This run uses the IHP SG13G2 PDK with a modified .lib file. The gates' delay, capacitance and power values were changed, so the results differ from those of the original IHP SG13G2. The other PDK files (.lef, .gds, wire RC) are unchanged.

<file path="config.mk">
export PLATFORM = ihp-sg13g2
export DESIGN_NAME = multicycle_control_unit_flat
export DESIGN_NICKNAME = d
export VERILOG_FILES = /design/src/rtl/multicycle_control_unit_if.sv /design/src/rtl/multicycle_control_unit.sv /design/src/flat_wrapper.sv
export SDC_FILE = /design/constraint.sdc
export NUM_CORES = 1
export LEC_CHECK = 0
export ABC_AREA = 1
export BUFFER_PORTS_ARGS = -buffer_cell sg13g2_buf_4
export CORE_MARGIN = 20
export CORE_UTILIZATION = 55
export DETAILED_ROUTE_END_ITERATION = 10
export LIB_FILES = /design/modified/sg13g2_stdcell_typ_1p20V_25C.lib
export PLACE_DENSITY = 0.79
export SETUP_SLACK_MARGIN = 0.05
export SLEW_MARGIN = 30
export SYNTH_ARGS = -nofsm -noshare
export SYNTH_HDL_FRONTEND = slang
export SYNTH_SLANG_ARGS = --single-unit
</file>
<file path="constraint.sdc">
create_clock -name clk -period 1.57 [get_ports clk]
set_clock_uncertainty 0.2 [all_clocks]
set_input_delay 0.157 -clock clk [delete_from_list [all_inputs] [get_ports clk]]
set_output_delay 0.157 -clock clk [all_outputs]
set_load 0.01 [all_outputs]
</file>
<file path="src/rtl/multicycle_control_unit_if.sv">
// Instruction/data memory handshake bundle between the control unit (master)
// and the memory side (slave).
interface multicycle_control_unit_if #(
  parameter int OPCODE_WIDTH = 6
);
  logic                    imem_req;
  logic                    imem_ack;
  logic [OPCODE_WIDTH-1:0] opcode;
  logic                    dmem_req;
  logic                    dmem_ack;
  logic                    memory_write_enable;

  modport master (
    output imem_req, dmem_req, memory_write_enable,
    input  imem_ack, dmem_ack, opcode
  );

  modport slave (
    input  imem_req, dmem_req, memory_write_enable,
    output imem_ack, dmem_ack, opcode
  );
endinterface

</file>
<file path="src/rtl/multicycle_control_unit.sv">
// Multicycle sequencer: walks the datapath through fetch/decode/execute/memory/
// writeback with memory handshakes, a watchdog, illegal-opcode trap and retire counter.
//
// state       | meaning
// S_FETCH     | imem_req high until imem_ack; opcode latched on ack
// S_DECODE    | one cycle, decode fields become valid
// S_EXECUTE   | one cycle, ALU controls valid, jz resolves branch
// S_MEMORY    | dmem_req high until dmem_ack or watchdog expiry
// S_WRITEBACK | one-cycle pc/register/stack strobes, retire
// S_ERROR     | absorbing trap, left only through reset
module multicycle_control_unit #(
  parameter int OPCODE_WIDTH   = 6,
  parameter int TIMEOUT_CYCLES = 64,
  parameter int CNT_WIDTH      = 32
) (
  input  logic                   clk,
  input  logic                   reset_n,
  multicycle_control_unit_if.master mem,
  input  logic                   zero_flag,
  output logic                   stack_control,
  output logic                   stack_write_enable,
  output logic                   write_data_enable,
  output logic                   pc_increment_control,
  output logic [1:0]             pc_control,
  output logic                   pc_write,
  output logic                   branch,
  output logic                   general_register_write_enable,
  output logic [1:0]             general_register_result_select,
  output logic [1:0]             ALU_source_2,
  output logic [1:0]             ALU_control,
  output logic                   illegal_opcode,
  output logic                   timeout_error,
  output logic [CNT_WIDTH-1:0]   retired_count
);

  typedef enum logic [2:0] {
    S_FETCH, S_DECODE, S_EXECUTE, S_MEMORY, S_WRITEBACK, S_ERROR
  } state_t;

  typedef logic [OPCODE_WIDTH-1:0] op_t;

  localparam op_t OP_LD   = op_t'(0);
  localparam op_t OP_STR  = op_t'(1);
  localparam op_t OP_ADD  = op_t'(2);
  localparam op_t OP_SUB  = op_t'(3);
  localparam op_t OP_AND  = op_t'(4);
  localparam op_t OP_OR   = op_t'(5);
  localparam op_t OP_MOV  = op_t'(6);
  localparam op_t OP_CMP  = op_t'(7);
  localparam op_t OP_JZ   = op_t'(8);
  localparam op_t OP_JMP  = op_t'(9);
  localparam op_t OP_MOVI = op_t'(10);
  localparam op_t OP_ADDI = op_t'(11);
  localparam op_t OP_SUBI = op_t'(12);
  localparam op_t OP_ANDI = op_t'(13);
  localparam op_t OP_ORI  = op_t'(14);
  localparam op_t OP_PUSH = op_t'(15);
  localparam op_t OP_POP  = op_t'(16);
  localparam op_t OP_CALL = op_t'(17);
  localparam op_t OP_RET  = op_t'(18);

  // Watchdog is a down-counter loaded on MEMORY entry; terminal count 0 is the last wait cycle.
  localparam int WD_WIDTH = (TIMEOUT_CYCLES > 1) ? $clog2(TIMEOUT_CYCLES) : 1;
  localparam logic [WD_WIDTH-1:0] WD_INIT = WD_WIDTH'(TIMEOUT_CYCLES - 1);

  state_t              state, state_nxt;
  op_t                 opc_q;
  logic [WD_WIDTH-1:0] wd_cnt;
  logic                op_illegal;
  logic                is_mem, is_store, writes_reg, is_stack;
  logic                fetch_done, wd_expired;

  assign op_illegal = mem.opcode > OP_RET;
  assign fetch_done = (state == S_FETCH) && mem.imem_ack;
  assign wd_expired = (state == S_MEMORY) && !mem.dmem_ack && (wd_cnt == '0);
  assign is_stack   = (opc_q == OP_PUSH) || (opc_q == OP_POP) ||
                      (opc_q == OP_CALL) || (opc_q == OP_RET);

  always_comb begin
    is_mem     = 1'b0;
    is_store   = 1'b0;
    writes_reg = 1'b0;
    case (opc_q)
      OP_LD:                    begin is_mem = 1'b1; writes_reg = 1'b1; end
      OP_STR, OP_PUSH, OP_CALL: begin is_mem = 1'b1; is_store = 1'b1; end
      OP_POP:                   begin is_mem = 1'b1; writes_reg = 1'b1; end
      OP_RET:                   is_mem = 1'b1;
      OP_ADD, OP_SUB, OP_AND, OP_OR, OP_MOV,
      OP_MOVI, OP_ADDI, OP_SUBI, OP_ANDI, OP_ORI: writes_reg = 1'b1;
      default: ;
    endcase
  end

  always_ff @(posedge clk or negedge reset_n) begin
    if (!reset_n) state <= S_FETCH;
    else          state <= state_nxt;
  end

  always_ff @(posedge clk or negedge reset_n) begin
    if (!reset_n) begin
      opc_q          <= '0;
      wd_cnt         <= '0;
      retired_count  <= '0;
      illegal_opcode <= 1'b0;
      timeout_error  <= 1'b0;
    end else begin
      if (fetch_done) opc_q <= mem.opcode;
      if (fetch_done && op_illegal) illegal_opcode <= 1'b1;
      if (state == S_EXECUTE) wd_cnt <= WD_INIT;
      else if (state == S_MEMORY && !mem.dmem_ack && wd_cnt != '0) wd_cnt <= wd_cnt - WD_WIDTH'(1);
      if (wd_expired) timeout_error <= 1'b1;
      if (state == S_WRITEBACK) retired_count <= retired_count + CNT_WIDTH'(1);
    end
  end

  always_comb begin
    state_nxt = state;
    case (state)
      S_FETCH:     if (mem.imem_ack) state_nxt = op_illegal ? S_ERROR : S_DECODE;
      S_DECODE:    state_nxt = S_EXECUTE;
      S_EXECUTE:   state_nxt = is_mem ? S_MEMORY : S_WRITEBACK;
      S_MEMORY:    if (mem.dmem_ack) state_nxt = S_WRITEBACK;
                   else if (wd_cnt == '0) state_nxt = S_ERROR;
      S_WRITEBACK: state_nxt = S_FETCH;
      S_ERROR:     state_nxt = S_ERROR;
      default:     state_nxt = S_ERROR;
    endcase
  end

  always_comb begin
    mem.imem_req                   = 1'b0;
    mem.dmem_req                   = 1'b0;
    mem.memory_write_enable        = 1'b0;
    stack_control                  = 1'b0;
    stack_write_enable             = 1'b0;
    write_data_enable              = 1'b0;
    pc_increment_control           = 1'b0;
    pc_control                     = 2'b00;
    pc_write                       = 1'b0;
    branch                         = 1'b0;
    general_register_write_enable  = 1'b0;
    general_register_result_select = 2'b00;
    ALU_source_2                   = 2'b00;
    ALU_control                    = 2'b00;
    if (state == S_DECODE || state == S_EXECUTE || state == S_MEMORY || state == S_WRITEBACK) begin
      case (opc_q)
        OP_ADD:  general_register_result_select = 2'b01;
        OP_SUB:  begin general_register_result_select = 2'b01; ALU_control = 2'b01; end
        OP_AND:  begin general_register_result_select = 2'b01; ALU_control = 2'b10; end
        OP_OR:   begin general_register_result_select = 2'b01; ALU_control = 2'b11; end
        OP_MOV:  general_register_result_select = 2'b10;
        OP_CMP:  ALU_control = 2'b01;
        OP_JZ:   pc_increment_control = 1'b1;
        OP_JMP:  pc_control = 2'b01;
        OP_MOVI: begin pc_increment_control = 1'b1; general_register_result_select = 2'b11; ALU_source_2 = 2'b01; end
        OP_ADDI: begin pc_increment_control = 1'b1; general_register_result_select = 2'b01; ALU_source_2 = 2'b01; end
        OP_SUBI: begin pc_increment_control = 1'b1; general_register_result_select = 2'b01; ALU_source_2 = 2'b01; ALU_control = 2'b01; end
        OP_ANDI: begin pc_increment_control = 1'b1; general_register_result_select = 2'b01; ALU_source_2 = 2'b01; ALU_control = 2'b10; end
        OP_ORI:  begin pc_increment_control = 1'b1; general_register_result_select = 2'b01; ALU_source_2 = 2'b01; ALU_control = 2'b11; end
        OP_PUSH: ALU_source_2 = 2'b10;
        OP_POP:  begin ALU_source_2 = 2'b10; ALU_control = 2'b01; stack_control = 1'b1; end
        OP_CALL: begin ALU_source_2 = 2'b10; pc_control = 2'b01; write_data_enable = 1'b1; end
        OP_RET:  begin ALU_source_2 = 2'b10; ALU_control = 2'b01; stack_control = 1'b1; pc_control = 2'b10; end
        default: ;
      endcase
    end
    case (state)
      // Gated so nothing is requested while reset is still asserted.
      S_FETCH:     mem.imem_req = reset_n;
      S_EXECUTE:   branch = (opc_q == OP_JZ) && zero_flag;
      S_MEMORY:    begin mem.dmem_req = 1'b1; mem.memory_write_enable = is_store; end
      S_WRITEBACK: begin
        pc_write                      = 1'b1;
        general_register_write_enable = writes_reg;
        stack_write_enable            = is_stack;
      end
      default: ;
    endcase
  end

endmodule

</file>
<file path="src/flat_wrapper.sv">
// flat-port wrapper written by rule: the top's interface ports become plain ports
module multicycle_control_unit_flat 
#(
  parameter int OPCODE_WIDTH   = 6,
  parameter int TIMEOUT_CYCLES = 64,
  parameter int CNT_WIDTH      = 32
)
  (clk, reset_n, zero_flag, stack_control, stack_write_enable, write_data_enable, pc_increment_control, pc_control, pc_write, branch, general_register_write_enable, general_register_result_select, ALU_source_2, ALU_control, illegal_opcode, timeout_error, retired_count, mem_imem_req, mem_dmem_req, mem_memory_write_enable, mem_imem_ack, mem_dmem_ack, mem_opcode);
  multicycle_control_unit_if #(.OPCODE_WIDTH(OPCODE_WIDTH)) mem_i ();
  input  logic clk;
  input  logic reset_n;
  input  logic zero_flag;
  output logic stack_control;
  output logic stack_write_enable;
  output logic write_data_enable;
  output logic pc_increment_control;
  output logic [1:0] pc_control;
  output logic pc_write;
  output logic branch;
  output logic general_register_write_enable;
  output logic [1:0] general_register_result_select;
  output logic [1:0] ALU_source_2;
  output logic [1:0] ALU_control;
  output logic illegal_opcode;
  output logic timeout_error;
  output logic [CNT_WIDTH-1:0] retired_count;
  output wire logic [$bits(mem_i.imem_req)-1:0] mem_imem_req;
  output wire logic [$bits(mem_i.dmem_req)-1:0] mem_dmem_req;
  output wire logic [$bits(mem_i.memory_write_enable)-1:0] mem_memory_write_enable;
  input wire logic [$bits(mem_i.imem_ack)-1:0] mem_imem_ack;
  input wire logic [$bits(mem_i.dmem_ack)-1:0] mem_dmem_ack;
  input wire logic [$bits(mem_i.opcode)-1:0] mem_opcode;
  assign mem_imem_req = mem_i.imem_req;
  assign mem_dmem_req = mem_i.dmem_req;
  assign mem_memory_write_enable = mem_i.memory_write_enable;
  assign mem_i.imem_ack = mem_imem_ack;
  assign mem_i.dmem_ack = mem_dmem_ack;
  assign mem_i.opcode = mem_opcode;
  multicycle_control_unit #(.OPCODE_WIDTH(OPCODE_WIDTH), .TIMEOUT_CYCLES(TIMEOUT_CYCLES), .CNT_WIDTH(CNT_WIDTH)) u_core (.clk(clk), .reset_n(reset_n), .mem(mem_i), .zero_flag(zero_flag), .stack_control(stack_control), .stack_write_enable(stack_write_enable), .write_data_enable(write_data_enable), .pc_increment_control(pc_increment_control), .pc_control(pc_control), .pc_write(pc_write), .branch(branch), .general_register_write_enable(general_register_write_enable), .general_register_result_select(general_register_result_select), .ALU_source_2(ALU_source_2), .ALU_control(ALU_control), .illegal_opcode(illegal_opcode), .timeout_error(timeout_error), .retired_count(retired_count));
endmodule
</file>
<file path="ihp-sg13g2_excerpts/config.mk">
# Some lines of ihp-sg13g2/config.mk
# The design's config.mk overrides what is set with ?=.
export DONT_USE_CELLS += \
sg13g2_lgcp_1 \
sg13g2_sighold \
sg13g2_slgcp_1 \
sg13g2_dfrbp_2
export IO_PLACER_V ?= Metal2
export IO_PLACER_H ?= Metal3
export MIN_ROUTING_LAYER    ?= Metal2
export MAX_ROUTING_LAYER    ?= Metal5
</file>
<file path="ihp-sg13g2_excerpts/tech.lef">
# Some lines of ihp-sg13g2/lef/sg13g2_tech.lef
LAYER Metal1
  TYPE ROUTING ;
  DIRECTION HORIZONTAL ;
  PITCH 0.42 ;
  WIDTH 0.16 ;
END Metal1
LAYER Metal2
  TYPE ROUTING ;
  DIRECTION VERTICAL ;
  PITCH 0.48 ;
  WIDTH 0.20 ;
END Metal2
LAYER Metal3
  TYPE ROUTING ;
  DIRECTION HORIZONTAL ;
  PITCH 0.42 ;
  WIDTH 0.20 ;
END Metal3
LAYER Metal4
  TYPE ROUTING ;
  DIRECTION VERTICAL ;
  PITCH 0.48 ;
  WIDTH 0.20 ;
END Metal4
LAYER Metal5
  TYPE ROUTING ;
  DIRECTION HORIZONTAL ;
  PITCH 0.42 ;
  WIDTH 0.20 ;
END Metal5
# Some lines of ihp-sg13g2/lef/sg13g2_stdcell.lef
SITE CoreSite
  CLASS CORE ;
  SIZE 0.48 BY 3.78 ;
END CoreSite
</file>
<file path="ihp-sg13g2_excerpts/setRC.tcl">
# Some lines of ihp-sg13g2/setRC.tcl
# Resistance in kohm and capacitance in pF, per um of wire. Final timing uses extracted values instead.
set_layer_rc -layer Metal2 -resistance 2.53519E-03 -capacitance 1.69121E-04
set_layer_rc -layer Metal3 -resistance 1.54329E-03 -capacitance 1.82832E-04
set_layer_rc -layer Metal4 -resistance 6.31424E-04 -capacitance 1.66454E-04
set_layer_rc -layer Metal5 -resistance 6.84051E-04 -capacitance 8.57431E-05
set_wire_rc -signal -resistance 2.07259E-03 -capacitance 1.73072E-04
set_wire_rc -clock -resistance 2.48603E-03 -capacitance 1.44812E-04
</file>
<file path="ihp-sg13g2_excerpts/modified/cells.lib">
/* modified .lib (not the original values) */
/* Excerpt of the modified library that the flow read. Cells: for some kinds of gate, the type with
   the most total area after synthesis of the first run. Some cells of the worst setup path after
   synthesis of the first run are included. Some of that path's arcs have their delay table, with
   only the index points near the path's slews and loads. Of an arc's conditions, only those that
   set its delay on the path are kept. Further tables are examples, with their first few index
   points only. Other cells, attributes and tables are omitted. */
/* /design/modified/sg13g2_stdcell_typ_1p20V_25C.lib (modified) */
library (sg13g2_stdcell_typ_1p20V_25C) {
  delay_model : table_lookup;
  capacitive_load_unit (1,pf);
  leakage_power_unit : "1pW";
  time_unit : "1ns";
  voltage_unit : "1V";
  input_threshold_pct_fall : 50;
  input_threshold_pct_rise : 50;
  nom_voltage : 1.2;
  output_threshold_pct_fall : 50;
  output_threshold_pct_rise : 50;
  slew_lower_threshold_pct_fall : 20;
  slew_lower_threshold_pct_rise : 20;
  slew_upper_threshold_pct_fall : 80;
  slew_upper_threshold_pct_rise : 80;
  power_lut_template (POWER_7x7ds1) {
    variable_1 : input_transition_time;
    variable_2 : total_output_net_capacitance;
  }
  lu_table_template (TIMING_DELAY_7x7ds1) {
    variable_1 : input_net_transition;
    variable_2 : total_output_net_capacitance;
  }
  power_lut_template (passive_POWER_7x1ds1) {
    variable_1 : input_transition_time;
  }
  cell (sg13g2_a21oi_1) {
    area : 9.072;
    cell_leakage_power : 69.831;
    pin (Y) {
      direction : "output";
      function : "!((A1*A2)+B1)";
      timing () {
        related_pin : "A1";
        timing_sense : negative_unate;
        timing_type : combinational;
        cell_rise (TIMING_DELAY_7x7ds1) {
          index_1 ("0.0186, 0.0966");
          index_2 ("0.001, 0.0234, 0.039");
          values ( \
            "0.0501939, 0.191212, 0.287548", \
            "0.0777331, 0.225943, 0.322732" \
          );
        }
      }
    }
    pin (A1) {
      direction : "input";
      capacitance : 0.00289336;
    }
    pin (A2) {
      direction : "input";
      capacitance : 0.00292751;
    }
    pin (B1) {
      direction : "input";
      capacitance : 0.00276316;
    }
  }
  cell (sg13g2_buf_8) {
    area : 23.5872;
    cell_leakage_power : 464.102;
    pin (X) {
      direction : "output";
      function : "A";
      timing () {
        related_pin : "A";
        timing_sense : positive_unate;
        timing_type : combinational;
        cell_rise (TIMING_DELAY_7x7ds1) {
          index_1 ("0.0186, 0.0966");
          index_2 ("0.001, 0.1872, 0.312");
          values ( \
            "0.0502834, 0.11584, 0.15532", \
            "0.0843107, 0.150926, 0.190272" \
          );
        }
      }
    }
    pin (A) {
      direction : "input";
      capacitance : 0.00745223;
    }
  }
  cell (sg13g2_dfrbpq_1) {
    area : 48.9888;
    cell_leakage_power : 362.466;
    pin (Q) {
      direction : "output";
      function : "IQ";
      timing () {
        related_pin : "CLK";
        timing_sense : non_unate;
        timing_type : rising_edge;
        cell_rise (TIMING_DELAY_7x7ds1) {
          index_1 ("0.0186, 0.0966");
          index_2 ("0.001, 0.0234");
          values ( \
            "0.123486, 0.175029", \
            "0.153168, 0.205165" \
          );
        }
      }
    }
    pin (CLK) {
      direction : "input";
      capacitance : 0.0026035;
      internal_power () {
        rise_power (passive_POWER_7x1ds1) {
          index_1 ("0.0186, 0.0966, 0.174");
          values ( \
            "0.0145818, 0.0140719, 0.0141067" \
          );
        }
      }
    }
    pin (D) {
      direction : "input";
      capacitance : 0.00133444;
    }
    pin (RESET_B) {
      direction : "input";
      capacitance : 0.00478146;
    }
    ff (IQ,IQN) {
      clear : "RESET_B'";
      clocked_on : "CLK";
      next_state : "D";
    }
  }
  cell (sg13g2_inv_1) {
    area : 5.4432;
    cell_leakage_power : 39.692;
    pin (Y) {
      direction : "output";
      function : "!(A)";
      timing () {
        related_pin : "A";
        timing_sense : negative_unate;
        timing_type : combinational;
        cell_fall (TIMING_DELAY_7x7ds1) {
          index_1 ("0.0186, 0.0966, 0.174");
          index_2 ("0.001, 0.0234");
          values ( \
            "0.0131233, 0.0476178", \
            "0.0261916, 0.077781", \
            "0.0332685, 0.100251" \
          );
        }
      }
      internal_power () {
        related_pin : "A";
        rise_power (POWER_7x7ds1) {
          index_1 ("0.0186, 0.0966, 0.174");
          index_2 ("0.001, 0.0234, 0.039");
          values ( \
            "0.00226237, 0.00290927, 0.00290037", \
            "0.0022617, 0.00254917, 0.00266339", \
            "0.00253509, 0.00246617, 0.00253518" \
          );
        }
      }
    }
    pin (A) {
      direction : "input";
      capacitance : 0.00289612;
    }
  }
  cell (sg13g2_nand2_1) {
    area : 7.2576;
    cell_leakage_power : 34.9356;
    pin (Y) {
      direction : "output";
      function : "!(A*B)";
      internal_power () {
        related_pin : "B";
        rise_power (POWER_7x7ds1) {
          index_1 ("0.0186, 0.0966, 0.174");
          index_2 ("0.001, 0.0234");
          values ( \
            "0.00299231, 0.00321864", \
            "0.0027583, 0.00300982", \
            "0.00293676, 0.00291522" \
          );
        }
      }
    }
    pin (A) {
      direction : "input";
      capacitance : 0.00294365;
    }
    pin (B) {
      direction : "input";
      capacitance : 0.00303768;
    }
  }
  cell (sg13g2_nand2_2) {
    area : 10.8864;
    pin (Y) {
      direction : "output";
      function : "!(A*B)";
      timing () {
        related_pin : "A";
        timing_sense : negative_unate;
        timing_type : combinational;
        cell_fall (TIMING_DELAY_7x7ds1) {
          index_1 ("0.0966, 0.174");
          index_2 ("0.001, 0.0468");
          values ( \
            "0.039418, 0.137607", \
            "0.0489721, 0.166733" \
          );
        }
      }
    }
    pin (A) {
      direction : "input";
      capacitance : 0.00570345;
    }
    pin (B) {
      direction : "input";
      capacitance : 0.00582739;
    }
  }
  cell (sg13g2_nor2_1) {
    area : 7.2576;
    cell_leakage_power : 42.291;
    pin (Y) {
      direction : "output";
      function : "!(A+B)";
    }
    pin (A) {
      direction : "input";
      capacitance : 0.00234132;
    }
    pin (B) {
      direction : "input";
      capacitance : 0.00224768;
    }
  }
  cell (sg13g2_nor2_2) {
    area : 10.8864;
    pin (Y) {
      direction : "output";
      function : "!(A+B)";
      timing () {
        related_pin : "A";
        timing_sense : negative_unate;
        timing_type : combinational;
        cell_rise (TIMING_DELAY_7x7ds1) {
          index_1 ("0.0186, 0.0966");
          index_2 ("0.001, 0.0234");
          values ( \
            "0.0374249, 0.100893", \
            "0.0595917, 0.130053" \
          );
        }
      }
    }
    pin (A) {
      direction : "input";
      capacitance : 0.00446856;
    }
    pin (B) {
      direction : "input";
      capacitance : 0.00431533;
    }
  }
  cell (sg13g2_o21ai_1) {
    area : 9.072;
    cell_leakage_power : 62.0536;
    pin (Y) {
      direction : "output";
      function : "!((A1+A2)*B1)";
      timing () {
        related_pin : "A1";
        timing_sense : negative_unate;
        timing_type : combinational;
        cell_rise (TIMING_DELAY_7x7ds1) {
          index_1 ("0.0186, 0.0966");
          index_2 ("0.001, 0.0234");
          values ( \
            "0.0581521, 0.194555", \
            "0.082953, 0.222748" \
          );
        }
      }
    }
    pin (A1) {
      direction : "input";
      capacitance : 0.00306811;
    }
    pin (A2) {
      direction : "input";
      capacitance : 0.00303995;
    }
    pin (B1) {
      direction : "input";
      capacitance : 0.00292076;
    }
  }
  cell (sg13g2_or2_1) {
    area : 9.072;
    cell_leakage_power : 85.0223;
    pin (X) {
      direction : "output";
      function : "(A+B)";
      timing () {
        related_pin : "A";
        timing_sense : positive_unate;
        timing_type : combinational;
        cell_rise (TIMING_DELAY_7x7ds1) {
          index_1 ("0.0186, 0.0966");
          index_2 ("0.001, 0.0234, 0.039");
          values ( \
            "0.0535484, 0.116224, 0.157485", \
            "0.0888539, 0.152027, 0.193338" \
          );
        }
      }
    }
    pin (A) {
      direction : "input";
      capacitance : 0.00246875;
    }
    pin (B) {
      direction : "input";
      capacitance : 0.00229712;
    }
  }
  cell (sg13g2_xnor2_1) {
    area : 14.5152;
    cell_leakage_power : 103.227;
    pin (Y) {
      direction : "output";
      function : "!(A^B)";
      timing () {
        related_pin : "B";
        timing_sense : positive_unate;
        timing_type : combinational;
        when : "A";
        cell_rise (TIMING_DELAY_7x7ds1) {
          index_1 ("0.0186, 0.0966");
          index_2 ("0.001, 0.0234");
          values ( \
            "0.0714755, 0.141641", \
            "0.105348, 0.177095" \
          );
        }
      }
    }
    pin (A) {
      direction : "input";
      capacitance : 0.0062964;
    }
    pin (B) {
      direction : "input";
      capacitance : 0.00569891;
    }
  }
}
</file>
The following results are with the modified .lib, not the original.
**Word level (Yosys, flattened, before mapping)**

Index checks and enable logic that the tools add are counted.

- Input bits: 11
- Logic and storage cells: 96
- Flip-flop bits (word level): 49

- Muxes and demuxes: 32
- Add/sub/neg operators: 2
- Equal/unequal tests: 24
- Reduce and logical (&&, ||, !) cells: 31
- Order comparisons: 1

Operator list:

| kind | number |
|---|---|
| $eq 6x4->1 const B | 8 |
| $add 32x1->32 const B | 1 |
| $eq 6x3->1 const B | 4 |
| $eq 6x5->1 const B | 3 |
| $mux 1 | 16 |
| $mux 3 | 5 |
| $pmux 3 s5 | 1 |
| $eq 6x2->1 const B | 2 |
| $logic_not 6->1 | 2 |
| $mux 6 | 2 |
| $pmux 2 s3 | 2 |
| $reduce_or 12->1 | 1 |
| $reduce_or 6->1 | 2 |
| $reduce_or 5->1 | 2 |
| $mux 2 | 4 |
| $pmux 2 s2 | 2 |
| $reduce_or 2->1 | 4 |
| $reduce_or 8->1 | 1 |
| $eq 3x2->1 const B | 2 |
| $eq 6x1->1 const B | 1 |
| $gt 6x5->1 const B | 1 |
| $logic_and 1x1->1 | 6 |
| $logic_or 1x1->1 | 6 |
| $reduce_bool 6->1 | 1 |
| other kinds (11) | 11 |

**Longest topological paths before layout**

Gate-level depths: netlist of the first run.

- Depth in word-level cells: 5
- Mapped depth: 13

**Worst setup path after synthesis of the first run**

OpenSTA, ideal clock, no wires.

- Kind: reg-to-reg
- From: register u_core.retired_count[0]
- To: register u_core.retired_count[23]
- Library setup time: 91 ps
- Arrival time: 1015 ps
- Period minus slack after synthesis: 1307 ps
- Setup slack: 263 ps
- Stages on the path, launching flop included: 12
- Cells stage by stage: dfrbpq_1 > nand2_1 > nor2_2 > nand3b_1 > nor2_2 > nand2_2 > nor2b_2 > buf_8 > nand2b_2 > nor2_2 > xnor2_1 > inv_1

- Cells in the longest elaborated chain, start to end: 1

RTL lines:

| what | RTL line | RTL |
|---|---|---|
| start: declaration | multicycle_control_unit.sv:33 | `output logic [CNT_WIDTH-1:0] retired_count` |
| start signal: assignment | multicycle_control_unit.sv:112 | `if (state == S_WRITEBACK) retired_count <= retired_count + CNT_WIDTH'(1);` |
| $add 32x1->32 | multicycle_control_unit.sv:112 |  |

Every way passes these cells.
A chain may end at the register's enable or synchronous reset.

**Worst setup path in the final report of the first run**

- From: register u_core.opc_q[1]
- To: output port stack_write_enable

- Cells in the longest elaborated chain, start to end: 5
- Elaborated cells on any way between the ends: 8
- Those cells by class: eq/ne (4); mux (1); reduce/logical (3)

RTL lines:

| what | RTL line | RTL |
|---|---|---|
| start: declaration | multicycle_control_unit.sv:67 | `op_t opc_q;` |
| start signal: assignment | multicycle_control_unit.sv:107 | `if (fetch_done) opc_q <= mem.opcode;` |
| $eq 6x4->1 / $eq 6x5->1 (equally long branches) | multicycle_control_unit.sv:76 | `assign is_stack = (opc_q == OP_PUSH) \|\| (opc_q == OP_POP) \|\|` |
| $logic_or 1x1->1 (2 in a row) | multicycle_control_unit.sv:76 |  |
| $logic_or 1x1->1 * | multicycle_control_unit.sv:77 | `(opc_q == OP_CALL) \|\| (opc_q == OP_RET);` |
| $mux 1 * | multicycle_control_unit.sv:167 | `case (state)` |
| end: declaration | flat_wrapper.sv:14 | `output logic stack_write_enable;` |

Every way passes the cells marked *; elsewhere a longest branch is shown, timed or not.

**Use of the excerpt's cells after synthesis of the first run**

Cells by type:

| cell type | number | area of all instances (µm²) |
|---|---|---|
| dfrbpq_1 | 49 | 2400.5 |
| nand2_1 | 60 | 435.5 |
| inv_1 | 71 | 386.5 |
| nor2_1 | 34 | 246.8 |
| xnor2_1 | 13 | 188.7 |
| o21ai_1 | 15 | 136.1 |
| a21oi_1 | 14 | 127.0 |
| nor2_2 | 4 | 43.5 |
| buf_8 | 1 | 23.6 |
| nand2_2 | 2 | 21.8 |
| or2_1 | 1 | 9.1 |
| types not in the excerpt (15) | 64 | 645.9 |
| all cells | 328 | 4664.8 |

**Slew, load and delay along the worst setup path after synthesis of the first run**

OpenSTA, ideal clock, no wires.

- Kind: reg-to-reg
- Clock arrival at the launching flip-flop: 0.0000 ns

Arcs:

| cell type | arc | edge in and out | input slew (ns) | fanout | load capacitance (pF) | arc delay (ns) | output arrival (ns) |
|---|---|---|---|---|---|---|---|
| dfrbpq_1 | CLK to Q | rise to rise | 0.0000 | 4 | 0.0225 | 0.1657 | 0.1657 |
| nand2_1 | A to Y | rise to fall | 0.0787 | 2 | 0.0069 | 0.0616 | 0.2274 |
| nor2_2 | A to Y | fall to rise | 0.0492 | 5 | 0.0153 | 0.0883 | 0.3157 |
| nand3b_1 | C to Y | rise to fall | 0.0786 | 4 | 0.0148 | 0.1346 | 0.4503 |
| nor2_2 | B to Y | fall to rise | 0.1203 | 5 | 0.0199 | 0.1220 | 0.5722 |
| nand2_2 | A to Y | rise to fall | 0.1067 | 3 | 0.0128 | 0.0665 | 0.6387 |
| nor2b_2 | A to Y | fall to rise | 0.0517 | 1 | 0.0076 | 0.0569 | 0.6956 |
| buf_8 | A to X | rise to rise | 0.0521 | 7 | 0.0264 | 0.0739 | 0.7696 |
| nand2b_2 | B to Y | rise to fall | 0.0253 | 3 | 0.0121 | 0.0440 | 0.8135 |
| nor2_2 | B to Y | fall to rise | 0.0416 | 4 | 0.0146 | 0.0770 | 0.8905 |
| xnor2_1 | B to Y | rise to rise | 0.0766 | 1 | 0.0030 | 0.1029 | 0.9934 |
| inv_1 | A to Y | rise to fall | 0.0672 | 1 | 0.0013 | 0.0220 | 1.0154 |

- Arrival time: 1.0154 ns
- Data required time: 1.2788 ns
- Setup slack: 0.2635 ns

The following results are with the modified .lib, not the original.
==> results of run 1 <==
## stage by stage
| step | utilization [%] | setup WS [ns] | hold slack [ns] | total power [mW] |
|---|---|---|---|---|
| final | 75.19 | 0.1683 | 0.01957 | 2.686 |
| after global routing | 75.19 | 0.05319 | 0.02700 | 2.747 |
| after CTS | 74.71 | 0.1363 | 0.008141 | 2.702 |
| after detailed placement | 70.34 | 0.1550 | 0.01833 | 2.226 |
| after global placement | 70.34 | 0.1785 | 0.01718 | 2.225 |
| after floorplan | - | 0.2635 | 0.02009 | 2.194 |
## layer usage
| layer | part of all wire (%) | track usage, % | wire length (µm) |
|---|---|---|---|
| Metal5 | 0 | 0 | 0 |
| Metal4 | 3.2 | 0 | 287 |
| Metal3 | 40 | 10.66 | 3595 |
| Metal2 | 56 | 19.20 | 5020 |
## cells in the mapped netlist (all sizes together)
cell	number
nand2	62
nor4	3
or2	1
a21o	2
nand4	8
nor3	11
nand2b	9
a22oi	1
dfrbpq	49
o21ai	15
nand3	16
inv	72
a221oi	1
nand3b	2
xor2	3
nor2	38
a21oi	14
xnor2	13
buf	3
nor2b	5
## final cells by class
class / count / area share (%)
multi-input cells: 204 / 30.88
inverters: 72 / 6.630
flip-flops and latches: 49 / 40.05
repair buffers: 86 / 19.62
clock buffers: 9 / 2.180
clock inverters: 7 / 0.6358
## sequential cells by signal (all words and copies together) (netlist names)
signal                 count
u_core.retired_count      32
u_core.opc_q               6
u_core.wd_cnt              6
u_core.state               3
u_core.illegal_opcode      1
u_core.timeout_error       1
## worst reg2reg max path: stages, from the launching register on
cell and delay [ns]:
dfrbpq_1 0.17, nor2_2 0.07, nand2_1 0.08, inv_1 0.06, nand2_1 0.13, buf_1 0.14
nor2_1 0.08, a21oi_1 0.04, dlygate4sd3_1 0.34
## power by group through the flow
| stage | registers, mW | logic [mW] | clock network, mW |
|---|---|---|---|
| finish | 2.16 | 0.0484 | 0.475 |
| global route | 2.16 | 0.0523 | 0.535 |
| CTS | 2.16 | 0.0474 | 0.492 |
| detailed placement | 2.19 | 0.0362 | 0 |
| global placement | 2.19 | 0.0352 | 0 |
| floorplan | 2.19 | 0.00371 | 0 |
## logic make-up after synthesis
| family | share of synthesized area, % |
|---|---|
| AO/OA/AOI/OAI | 6.728 |
| AND/OR/NAND/NOR | 27.50 |
| XOR/XNOR | 4.979 |
| buffers and inverters | 9.335 |
| flip-flops | 51.46 |
## final timing paths
check	from	end	cells after the start
worst max-delay path	u_core.opc_q[1]$_DFFE_PN0P_	stack_write_enable	7
worst min-delay path	mem_dmem_ack	u_core.state[1]$_DFFE_PN0P_	4
worst max register to register	u_core.state[0]$_DFFE_PN0P_	u_core.opc_q[0]$_DFFE_PN0P_	8
worst min register to register	u_core.illegal_opcode$_DFFE_PN0P_	u_core.illegal_opcode$_DFFE_PN0P_	1
max in group asynchronous	reset_n	u_core.retired_count[13]$_DFFE_PN0P_	4
min in group asynchronous	reset_n	u_core.wd_cnt[3]$_DFFE_PN0P_	2
## repair_timing
| item | in CTS | in global routing |
|---|---|---|
| setup buffers | 0 | 2 |
| gates resized for setup | 0 | 3 |
| hold buffers | 11 | 0 |
| setup endpoints to repair | 0 | 8 |
| hold endpoints to repair | 11 | 0 |
==> results by group, run 1 <==
Status
  • Status: complete, no violations

Global route
  • Largest net degree at the start of global routing: 9
  • Total Routing Usage GR: around 7.2%
  • Initial antenna violation count: 0
  • Gr ovfl total: 0
  • First-pass GRT wire length: 14.27 mm
  • Vias in the first global route: about 2300

Worst setup path
  • R2r setup slk: between 0.15 and 0.2 ns
  • Setup crit end kind: output port
  • Critical path class: reg2out
  • CP top delay family: simple AND/OR/NAND/NOR gates
  • Critical path's slowest cell: dfrbpq_1
  • Worst-path maximum fanout: 6
  • Buf/Inv on CP: 2
  • Max incr delay on CP: 0.14 ns
  • Req. time, crit path: about 1.2 ns
  • Startpoint Class: flop
  • CP Data Arrival Time: roughly 1.0 ns
  • Worst path cell trace: inv_1, nor3_1, nand2_1, nor2_1, nor3_1, nor2_1, buf_4

Pwr
  • Power per cell area: 448.2 nW/µm²
  • Int Pwr: about 2.4 mW
  • P_sw: 0.2875 mW
  • Peak VDD IR: slightly below 5 mV
  • Static Leak: about 110 nW
  • Switching share of total power: between 10% and 20%
  • Clock power share: 17.7%
  • Flop pwr share: about four fifths
  • Combinational fraction of design power: 1.8%

CTS
  • H-tree Lvls: 3
  • Sink Count: 49
  • Clock Path Buffers: 2
  • Worst-skew pair later-pin latency: about 0.20 ns
  • Cts bufs inserted: 9
  • CTS tree: done
  • Root Buffer: buf_4
  • CTS clk-pin slew, worst paths: 0.04 ns

Final layout
  • P&R area growth vs syn: 28.47%
  • Sequential cell area: between 2000 and 2500 µm²
  • Area occupied by multi-input gates: between 1500 and 2000 µm²
  • Layout net count: approximately 430
  • N_diodes: 0
  • Finished Layout Cells: 427
  • Share of layout cells above drive strength 1: between 10% and 20%
  • Fillcell total: 360
  • Most frequent cells in the layout: 78 x inv_1, 71 x buf_4, 60 x nand2_1, 49 x dfrbpq_1, 33 x nor2_1
  • Post-route cell area: 5993 µm²
  • Commonest non-fill, non-tap cell in the layout: inv_1

Place
  • GPL Wtd Cong: between 0.5 and 0.6
  • DP HPWL: roughly 7.1 mm
  • IO Port Bufs: 62
  • Placed inst area: between 5000 and 6000 µm²
  • Placed cells: ~400

STA
  • Crit path time final: around 1.4 ns
  • Slew @ Worst Pin: around 0.25 ns
  • Final setup fails: 0
  • Slew Limit Fails: 0
  • Sum of negative setup slack: 0 ns
  • Highest Clock Rate: between 700 and 800 MHz
  • Slew HR: approximately 90%
  • Fin. Hold Viols: 0
  • RSZ-0062 raised after global routing: false
  • Period utilisation layout: approximately nine tenths
  • Max-fanout violation count: 0

Floorplan
  • Die width: roughly 130 µm
  • Initial Util: between 50% and 60%
  • Core box area: between 7000 and 8000 µm²
  • Ports: 63
  • Die Y: between 100 and 150 µm
  • # rows: 23
  • Tap Cells: 0
  • Die area: 17450 µm²

Route
  • Total number of vias: 2329
  • Antenna Violating Nets Remaining: 0
  • DRC Markers: 0
  • Initial DRT Pass Iterations: 4
  • Vias per cell: 5.454
  • Initial DRC count: approximately 150
  • Total wire length: a little under 9 mm
  • WL per Instance: between 20 and 25 µm

Logic synthesis
  • Ys Warns: 1
  • Net Count, Synth: about 340
  • Post-synth cell types: 26
  • FF+latch count, synth: 49
  • Cells after synthesis: 328
  • Seq/Total Area, Yosys: between 50 and 60%
  • Synth top area cells: dfrbpq_1 51%, nand2_1 9.3%, inv_1 8.3%, nor2_1 5.3%, xnor2_1 4.0%
  • Syn Area/Cell: between 10 and 15 µm²
  • Cell area after synthesis: 4665 µm²
  • Yosys top cell area share: between 50% and 60%
  • Yosys top cell by area: dfrbpq_1

Run
  • Max Cap Viol: 0

Worst hold path
  • Worst hold path class: in2reg
No activity file was read; power rests on OpenSTA's default activity.
==> inputs of run 2 (changes only) <==
MAX_ROUTING_LAYER = Metal4   (was default)
The following results are with the modified .lib, not the original.
==> run 2 against run 1 <==
  * Sequential cell count unchanged
  * First-iteration DRC count down 21%
  * Maximum frequency increased by 0.19%
  * Core utilization stayed put
  * Hold slack better by 0.00071 ns
  * Count of clock-buffer cells in the layout stayed put
  * Cell count did not move
  * Global-route usage up 2.9 points
  * Total power about the same
  * Register-to-register slack is essentially flat
  * Via count about the same
  * Non-clock buffer count did not move
==> results by group, run 2 (synthesis results as in run 1) <==
Status
  • Status: complete, no violations

Place
  • DP HPWL: between 7 and 8 mm
  • Pre-CTS WS: approximately 0.15 ns
  • GPL Wtd Cong: about 0.65
  • IO Port Bufs: 62
  • Placed inst area: 5607 µm²

Final layout
  • Max reg flops: 32
  • Commonest non-fill, non-tap cell in the layout: inv_1
  • Most frequent cells in the layout: 78 x inv_1, 71 x buf_4, 60 x nand2_1, 49 x dfrbpq_1, 33 x nor2_1
  • P&R area growth vs syn: 28.47%
  • N_diodes: 0
  • Share of layout cells above drive strength 1: about 20%
  • Post-route cell area: 5993 µm²
  • Biggest register: u_core.retired_count
  • Layout net count: between 400 and 500
  • Biggest regs: u_core.retired_count (32), u_core.opc_q (6), u_core.wd_cnt (6)

Worst setup path
  • CP Depth: 8
  • Setup crit end kind: flop
  • CP startpoint: u_core.state[0]$_DFFE_PN0P_
  • Worst Setup EP: u_core.opc_q[0]$_DFFE_PN0P_
  • Reg2reg start: u_core.state[0]$_DFFE_PN0P_
  • Reg-to-Reg End: u_core.opc_q[0]$_DFFE_PN0P_
  • Worst-path maximum fanout: 7
  • Worst path cell trace: nor2_2, nand2_1, inv_1, nand2_1, buf_1, nor2_1, a21oi_1, dlygate4sd3_1
  • Max incr delay on CP: between 0.3 and 0.4 ns
  • Req. time, crit path: 1.48 ns
  • CP dominant cell by count: nand2_1
  • Startpoint Class: flop
  • R2r setup slk: around 0.17 ns
  • Buf/Inv on CP: 3
  • CP top delay family: buffers and inverters
  • Critical path's slowest cell: dlygate4sd3_1
  • CP Data Arrival Time: between 1 and 1.5 ns
  • Reg2reg path depth: 8
  • Critical path class: reg2reg

CTS
  • CTS tree: done
  • Clock Path Buffers: 2
  • Root Buffer: buf_4
  • Cts bufs inserted: 9
  • H-tree Lvls: 3
  • CTS clk-pin slew, worst paths: about 0.040 ns
  • Worst-skew pair later-pin latency: ~0.20 ns
  • Sink Count: between 40 and 50

Global route
  • Largest net degree at the start of global routing: 9
  • Initial antenna violation count: 0
  • Gr ovfl total: 0
  • Total Routing Usage GR: roughly 10%
  • Vias in the first global route: 2274
  • First-pass GRT wire length: 14.30 mm

Route
  • DRC Markers: 0
  • Vias per cell: roughly 5.4
  • Antenna Violating Nets Remaining: 0
  • Initial DRT Pass Iterations: 4
  • Total number of vias: 2327
  • Total wire length: approximately 8.9 mm
  • WL per Instance: about 21 µm
  • Initial DRC count: between 100 and 150

Floorplan
  • Die area: between 15000 and 20000 µm²
  • Ports: 63
  • Die Y: 132.1 µm
  • # rows: 23
  • Core box area: between 7000 and 8000 µm²
  • Initial Util: between 50% and 60%
  • Die width: around 130 µm
  • Tap Cells: 0

STA
  • Max-fanout violation count: 0
  • Crit path time final: about 1.4 ns
  • Slew HR: 89.97%
  • Period utilisation layout: about nine tenths
  • Final setup fails: 0
  • RSZ-0062 raised after global routing: false
  • Worst Hold Slack: 0.02028 ns
  • Slew Limit Fails: 0
  • Highest Clock Rate: roughly 700 MHz
  • Fin. Hold Viols: 0
  • Final worst setup slack: roughly 0.17 ns
  • Slew @ Worst Pin: around 0.25 ns
  • Sum of negative setup slack: 0 ns

Worst hold path
  • Worst hold path class: in2reg

Pwr
  • Static Leak: ~110 nW
  • Peak VDD IR: slightly below 5 mV
  • Power per cell area: about 450 nW/µm²

Run
  • Max Cap Viol: 0
-- run 2: cell counts in the layout (fill, tap and decap cells not counted) --
Identical to the previous run, type by type.
-- run 2: where the power goes --
part           internal [mW]  switching [mW]
logic                 0.0251          0.0233
clock network          0.210           0.264
registers               2.16               0
-- run 2: timing repair --
item / in CTS / in global routing
endpoints found under the setup margin: 0 / 8
hold buffers: 11 / 0
gates resized for setup: 0 / 3
hold endpoints to repair: 11 / 0
setup buffers: 0 / 2
-- run 2: layer usage --
metal   up-vias  GRT usage, %  wire, µm
Metal1     1250             -         -
Metal5        -             -         0
Metal2     1028         19.36      4966
Metal4        0             0       347
Metal3       49         10.60      3592
-- run 2: layout make-up --
cell class / count / area [µm²]
clock inverters: 7 / 38.10
fillers: 360 / 1978
clock buffers: 9 / 130.6
repair buffers: 86 / 1176
flip-flops and latches: 49 / 2400
inverters: 72 / 397.4
multi-input cells: 204 / 1851
-- run 2: worst min-delay path by stage --
stage | start | endpoint | slack (ns) | cells past startpoint
final | mem_dmem_ack | u_core.state[1]$_DFFE_PN0P_ | 0.02 | 4
after global routing | mem_dmem_ack | u_core.state[1]$_DFFE_PN0P_ | 0.03 | 4
after CTS | mem_dmem_ack | u_core.state[1]$_DFFE_PN0P_ | 0.008 | 4
after detailed placement | u_core.illegal_opcode$_DFFE_PN0P_ | u_core.illegal_opcode$_DFFE_PN0P_ | 0.02 | 1
after global placement | u_core.illegal_opcode$_DFFE_PN0P_ | u_core.illegal_opcode$_DFFE_PN0P_ | 0.02 | 1
after floorplan | u_core.wd_cnt[2]$_DFFE_PN0P_ | u_core.wd_cnt[2]$_DFFE_PN0P_ | 0.02 | 2
-- run 2: worst register-to-register path: stages, from the launching register on --
cell           delay [ns]
dfrbpq_1             0.17
nor2_2               0.07
nand2_1              0.08
inv_1                0.05
nand2_1              0.13
buf_1                0.14
nor2_1               0.08
a21oi_1              0.05
dlygate4sd3_1        0.34
-- run 2: per-stage QoR --
stage / util [%] / total power, mW / cells
2_1_floorplan: - / 2.194 / 328
3_3_place_gp: 70.34 / 2.225 / 398
3_5_place_dp: 70.34 / 2.226 / 398
4_1_cts: 74.71 / 2.702 / 425
5_1_grt: 75.19 / 2.747 / 427
6_report: 75.19 / 2.686 / 427
==> inputs of run 3 (changes only) <==
CELL_PAD_IN_SITES_DETAIL_PLACEMENT = 2   (was default)
CELL_PAD_IN_SITES_GLOBAL_PLACEMENT = 2   (was default)
CORE_UTILIZATION = 34   (was 55)
PLACE_DENSITY = 0.78   (was 0.79)
The following results are with the modified .lib, not the original.
==> run 3 against run 2 <==
  * Core utilization down 30 points
  * Worst setup slack better by 0.026 ns
  * Sequential share of layout area is 0.061 points lower
  * Sequential cell count unchanged
  * Via count is 0.60% lower
  * Combinational power shrank 4%
  * Critical endpoint is now ALU_control[0]
  * Largest cell class unchanged
==> results by group, run 3 (synthesis results as in run 1) <==
Worst setup path
  • Critical path's slowest cell: dfrbpq_1
  • Startpoint Class: flop
  • CP top delay family: simple AND/OR/NAND/NOR gates
  • Worst-path maximum fanout: 8
  • Max incr delay on CP: approximately 0.19 ns
  • Worst path cell trace: nor2_2, nand2_1, nor3_1, inv_1, o21ai_1, nor3_1, nor2_1, buf_4
  • CP Data Arrival Time: ~1.0 ns
  • Req. time, crit path: ~1.2 ns
  • Buf/Inv on CP: 2
  • Critical path class: reg2out
  • Setup crit end kind: output port
  • CP dominant cell by count: nor3_1

STA
  • Slew HR: 91.48%
  • Period utilisation layout: 87.43%
  • Final setup fails: 0
  • Crit path time final: 1.373 ns
  • RSZ-0062 raised after global routing: false
  • Slew Limit Fails: 0
  • Max-fanout violation count: 0
  • Highest Clock Rate: approximately 730 MHz
  • Fin. Hold Viols: 0
  • Worst Hold Slack: 0.01451 ns
  • Sum of negative setup slack: 0 ns
  • Slew @ Worst Pin: roughly 0.21 ns

CTS
  • CTS tree: done
  • H-tree Lvls: 3
  • Clock Path Buffers: 2
  • Root Buffer: buf_4
  • CTS clk-pin slew, worst paths: 0.05 ns
  • Cts bufs inserted: 9
  • Worst-skew pair later-pin latency: around 0.21 ns
  • Sink Count: 49

Pwr
  • Power per cell area: between 400 and 500 nW/µm²
  • Peak VDD IR: just over 6 mV
  • PnR Total Power: approximately 2.7 mW
  • Static Leak: approximately 300 nW

Place
  • GPL Wtd Cong: roughly 0.63
  • DP HPWL: 8.458 mm
  • IO Port Bufs: between 60 and 70

Floorplan
  • Die area: roughly 25000 µm²
  • Ports: 63
  • # rows: 30
  • Core box area: ~13000 µm²
  • Initial Util: between 30% and 40%
  • Die Y: ~160 µm
  • Tap Cells: 0
  • Die width: approximately 160 µm

Worst hold path
  • Worst hold path class: in2reg

Final layout
  • Biggest register: u_core.retired_count
  • Layout net count: approximately 440
  • P&R area growth vs syn: 28.67%
  • Commonest non-fill, non-tap cell in the layout: inv_1
  • Fillcell total: 905
  • Biggest regs: u_core.retired_count (32), u_core.opc_q (6), u_core.wd_cnt (6)
  • Most frequent cells in the layout: 78 x inv_1, 71 x buf_4, 59 x nand2_1, 49 x dfrbpq_1, 33 x nor2_1
  • Share of layout cells above drive strength 1: 20.28%
  • N_diodes: 0
  • Max reg flops: 32

Status
  • Status: complete, no violations

Route
  • Initial DRT Pass Iterations: 4
  • DRC Markers: 0
  • Antenna Violating Nets Remaining: 0
  • WL per Instance: between 20 and 25 µm
  • Vias per cell: between 5 and 6
  • Initial DRC count: between 70 and 80
  • Total number of vias: roughly 2300
  • Total wire length: around 11 mm

Global route
  • Largest net degree at the start of global routing: 9
  • Initial antenna violation count: 0
  • Gr ovfl total: 0
  • Total Routing Usage GR: between 8 and 9%
  • First-pass GRT wire length: between 15 and 20 mm
  • Vias in the first global route: between 2000 and 3000

Run
  • Max Cap Viol: 0
[run 3: power by group]
part	switching, mW	total (mW)	internal [mW]
combinational	0.0227	0.0466	0.0238
sequential	0	2.16	2.16
clock	0.290	0.501	0.211
total	0.313	2.71	2.40
[run 3: through the flow]
step | area, µm² | instances | setup WS, ns | utilization (%)
after floorplan | 4665 | 328 | 0.2635 | -
after global placement | 5608 | 398 | 0.1820 | 42.40
after detailed placement | 5608 | 398 | 0.09440 | 42.40
after CTS | 5924 | 423 | 0.05731 | 44.79
after global routing | 6002 | 429 | 0.06416 | 45.38
final | 6002 | 429 | 0.1974 | 45.38
[run 3: layout make-up]
| type | count | area, µm² | area share (%) |
|---|---|---|---|
| clock buffer | 9 | 130.6 | 2.177 |
| clock inverter | 7 | 38.10 | 0.6348 |
| inverter | 72 | 397.4 | 6.620 |
| multi-input combinational | 204 | 1862 | 31.02 |
| sequential | 49 | 2400 | 39.99 |
| timing repair buffer | 88 | 1174 | 19.56 |
[run 3: path summary, 6_finish.rpt]
path / slack [ns] / cells past startpoint / endpoint / start
worst max-delay path: 0.20 / 8 / ALU_control[0] / u_core.opc_q[2]$_DFFE_PN0P_
worst min-delay path: 0.01 / 4 / u_core.state[1]$_DFFE_PN0P_ / mem_dmem_ack
worst max register to register: 0.21 / 10 / u_core.retired_count[31]$_DFFE_PN0P_ / u_core.retired_count[0]$_DFFE_PN0P_
worst min register to register: 0.03 / 1 / u_core.illegal_opcode$_DFFE_PN0P_ / u_core.illegal_opcode$_DFFE_PN0P_
max in group asynchronous: 0.83 / 3 / u_core.retired_count[14]$_DFFE_PN0P_ / reset_n
min in group asynchronous: 0.02 / 2 / u_core.opc_q[4]$_DFFE_PN0P_ / reset_n
[run 3: repair_timing]
action,CTS,global route
setup endpoints to repair,0,13
setup buffers,0,6
hold buffers,9,0
resized for setup,0,5
hold endpoints to repair,9,0
[run 3: tightest hold or removal path: stages]
cell and delay, ns:
buf_4 0.06, nor2_1 0.04, nand2_1 0.07, nand3_1 0.07
[run 3: layer usage]
layer | up-vias | wire length [µm] | part of all wire, % | GRT usage (%)
Metal3 | 24 | 4424 | 41 | 8.721
Metal2 | 1039 | 6116 | 57 | 16.30
Metal1 | 1250 | - | - | -
Metal5 | - | 0 | 0 | -
Metal4 | 0 | 149 | 1.4 | 0.1504
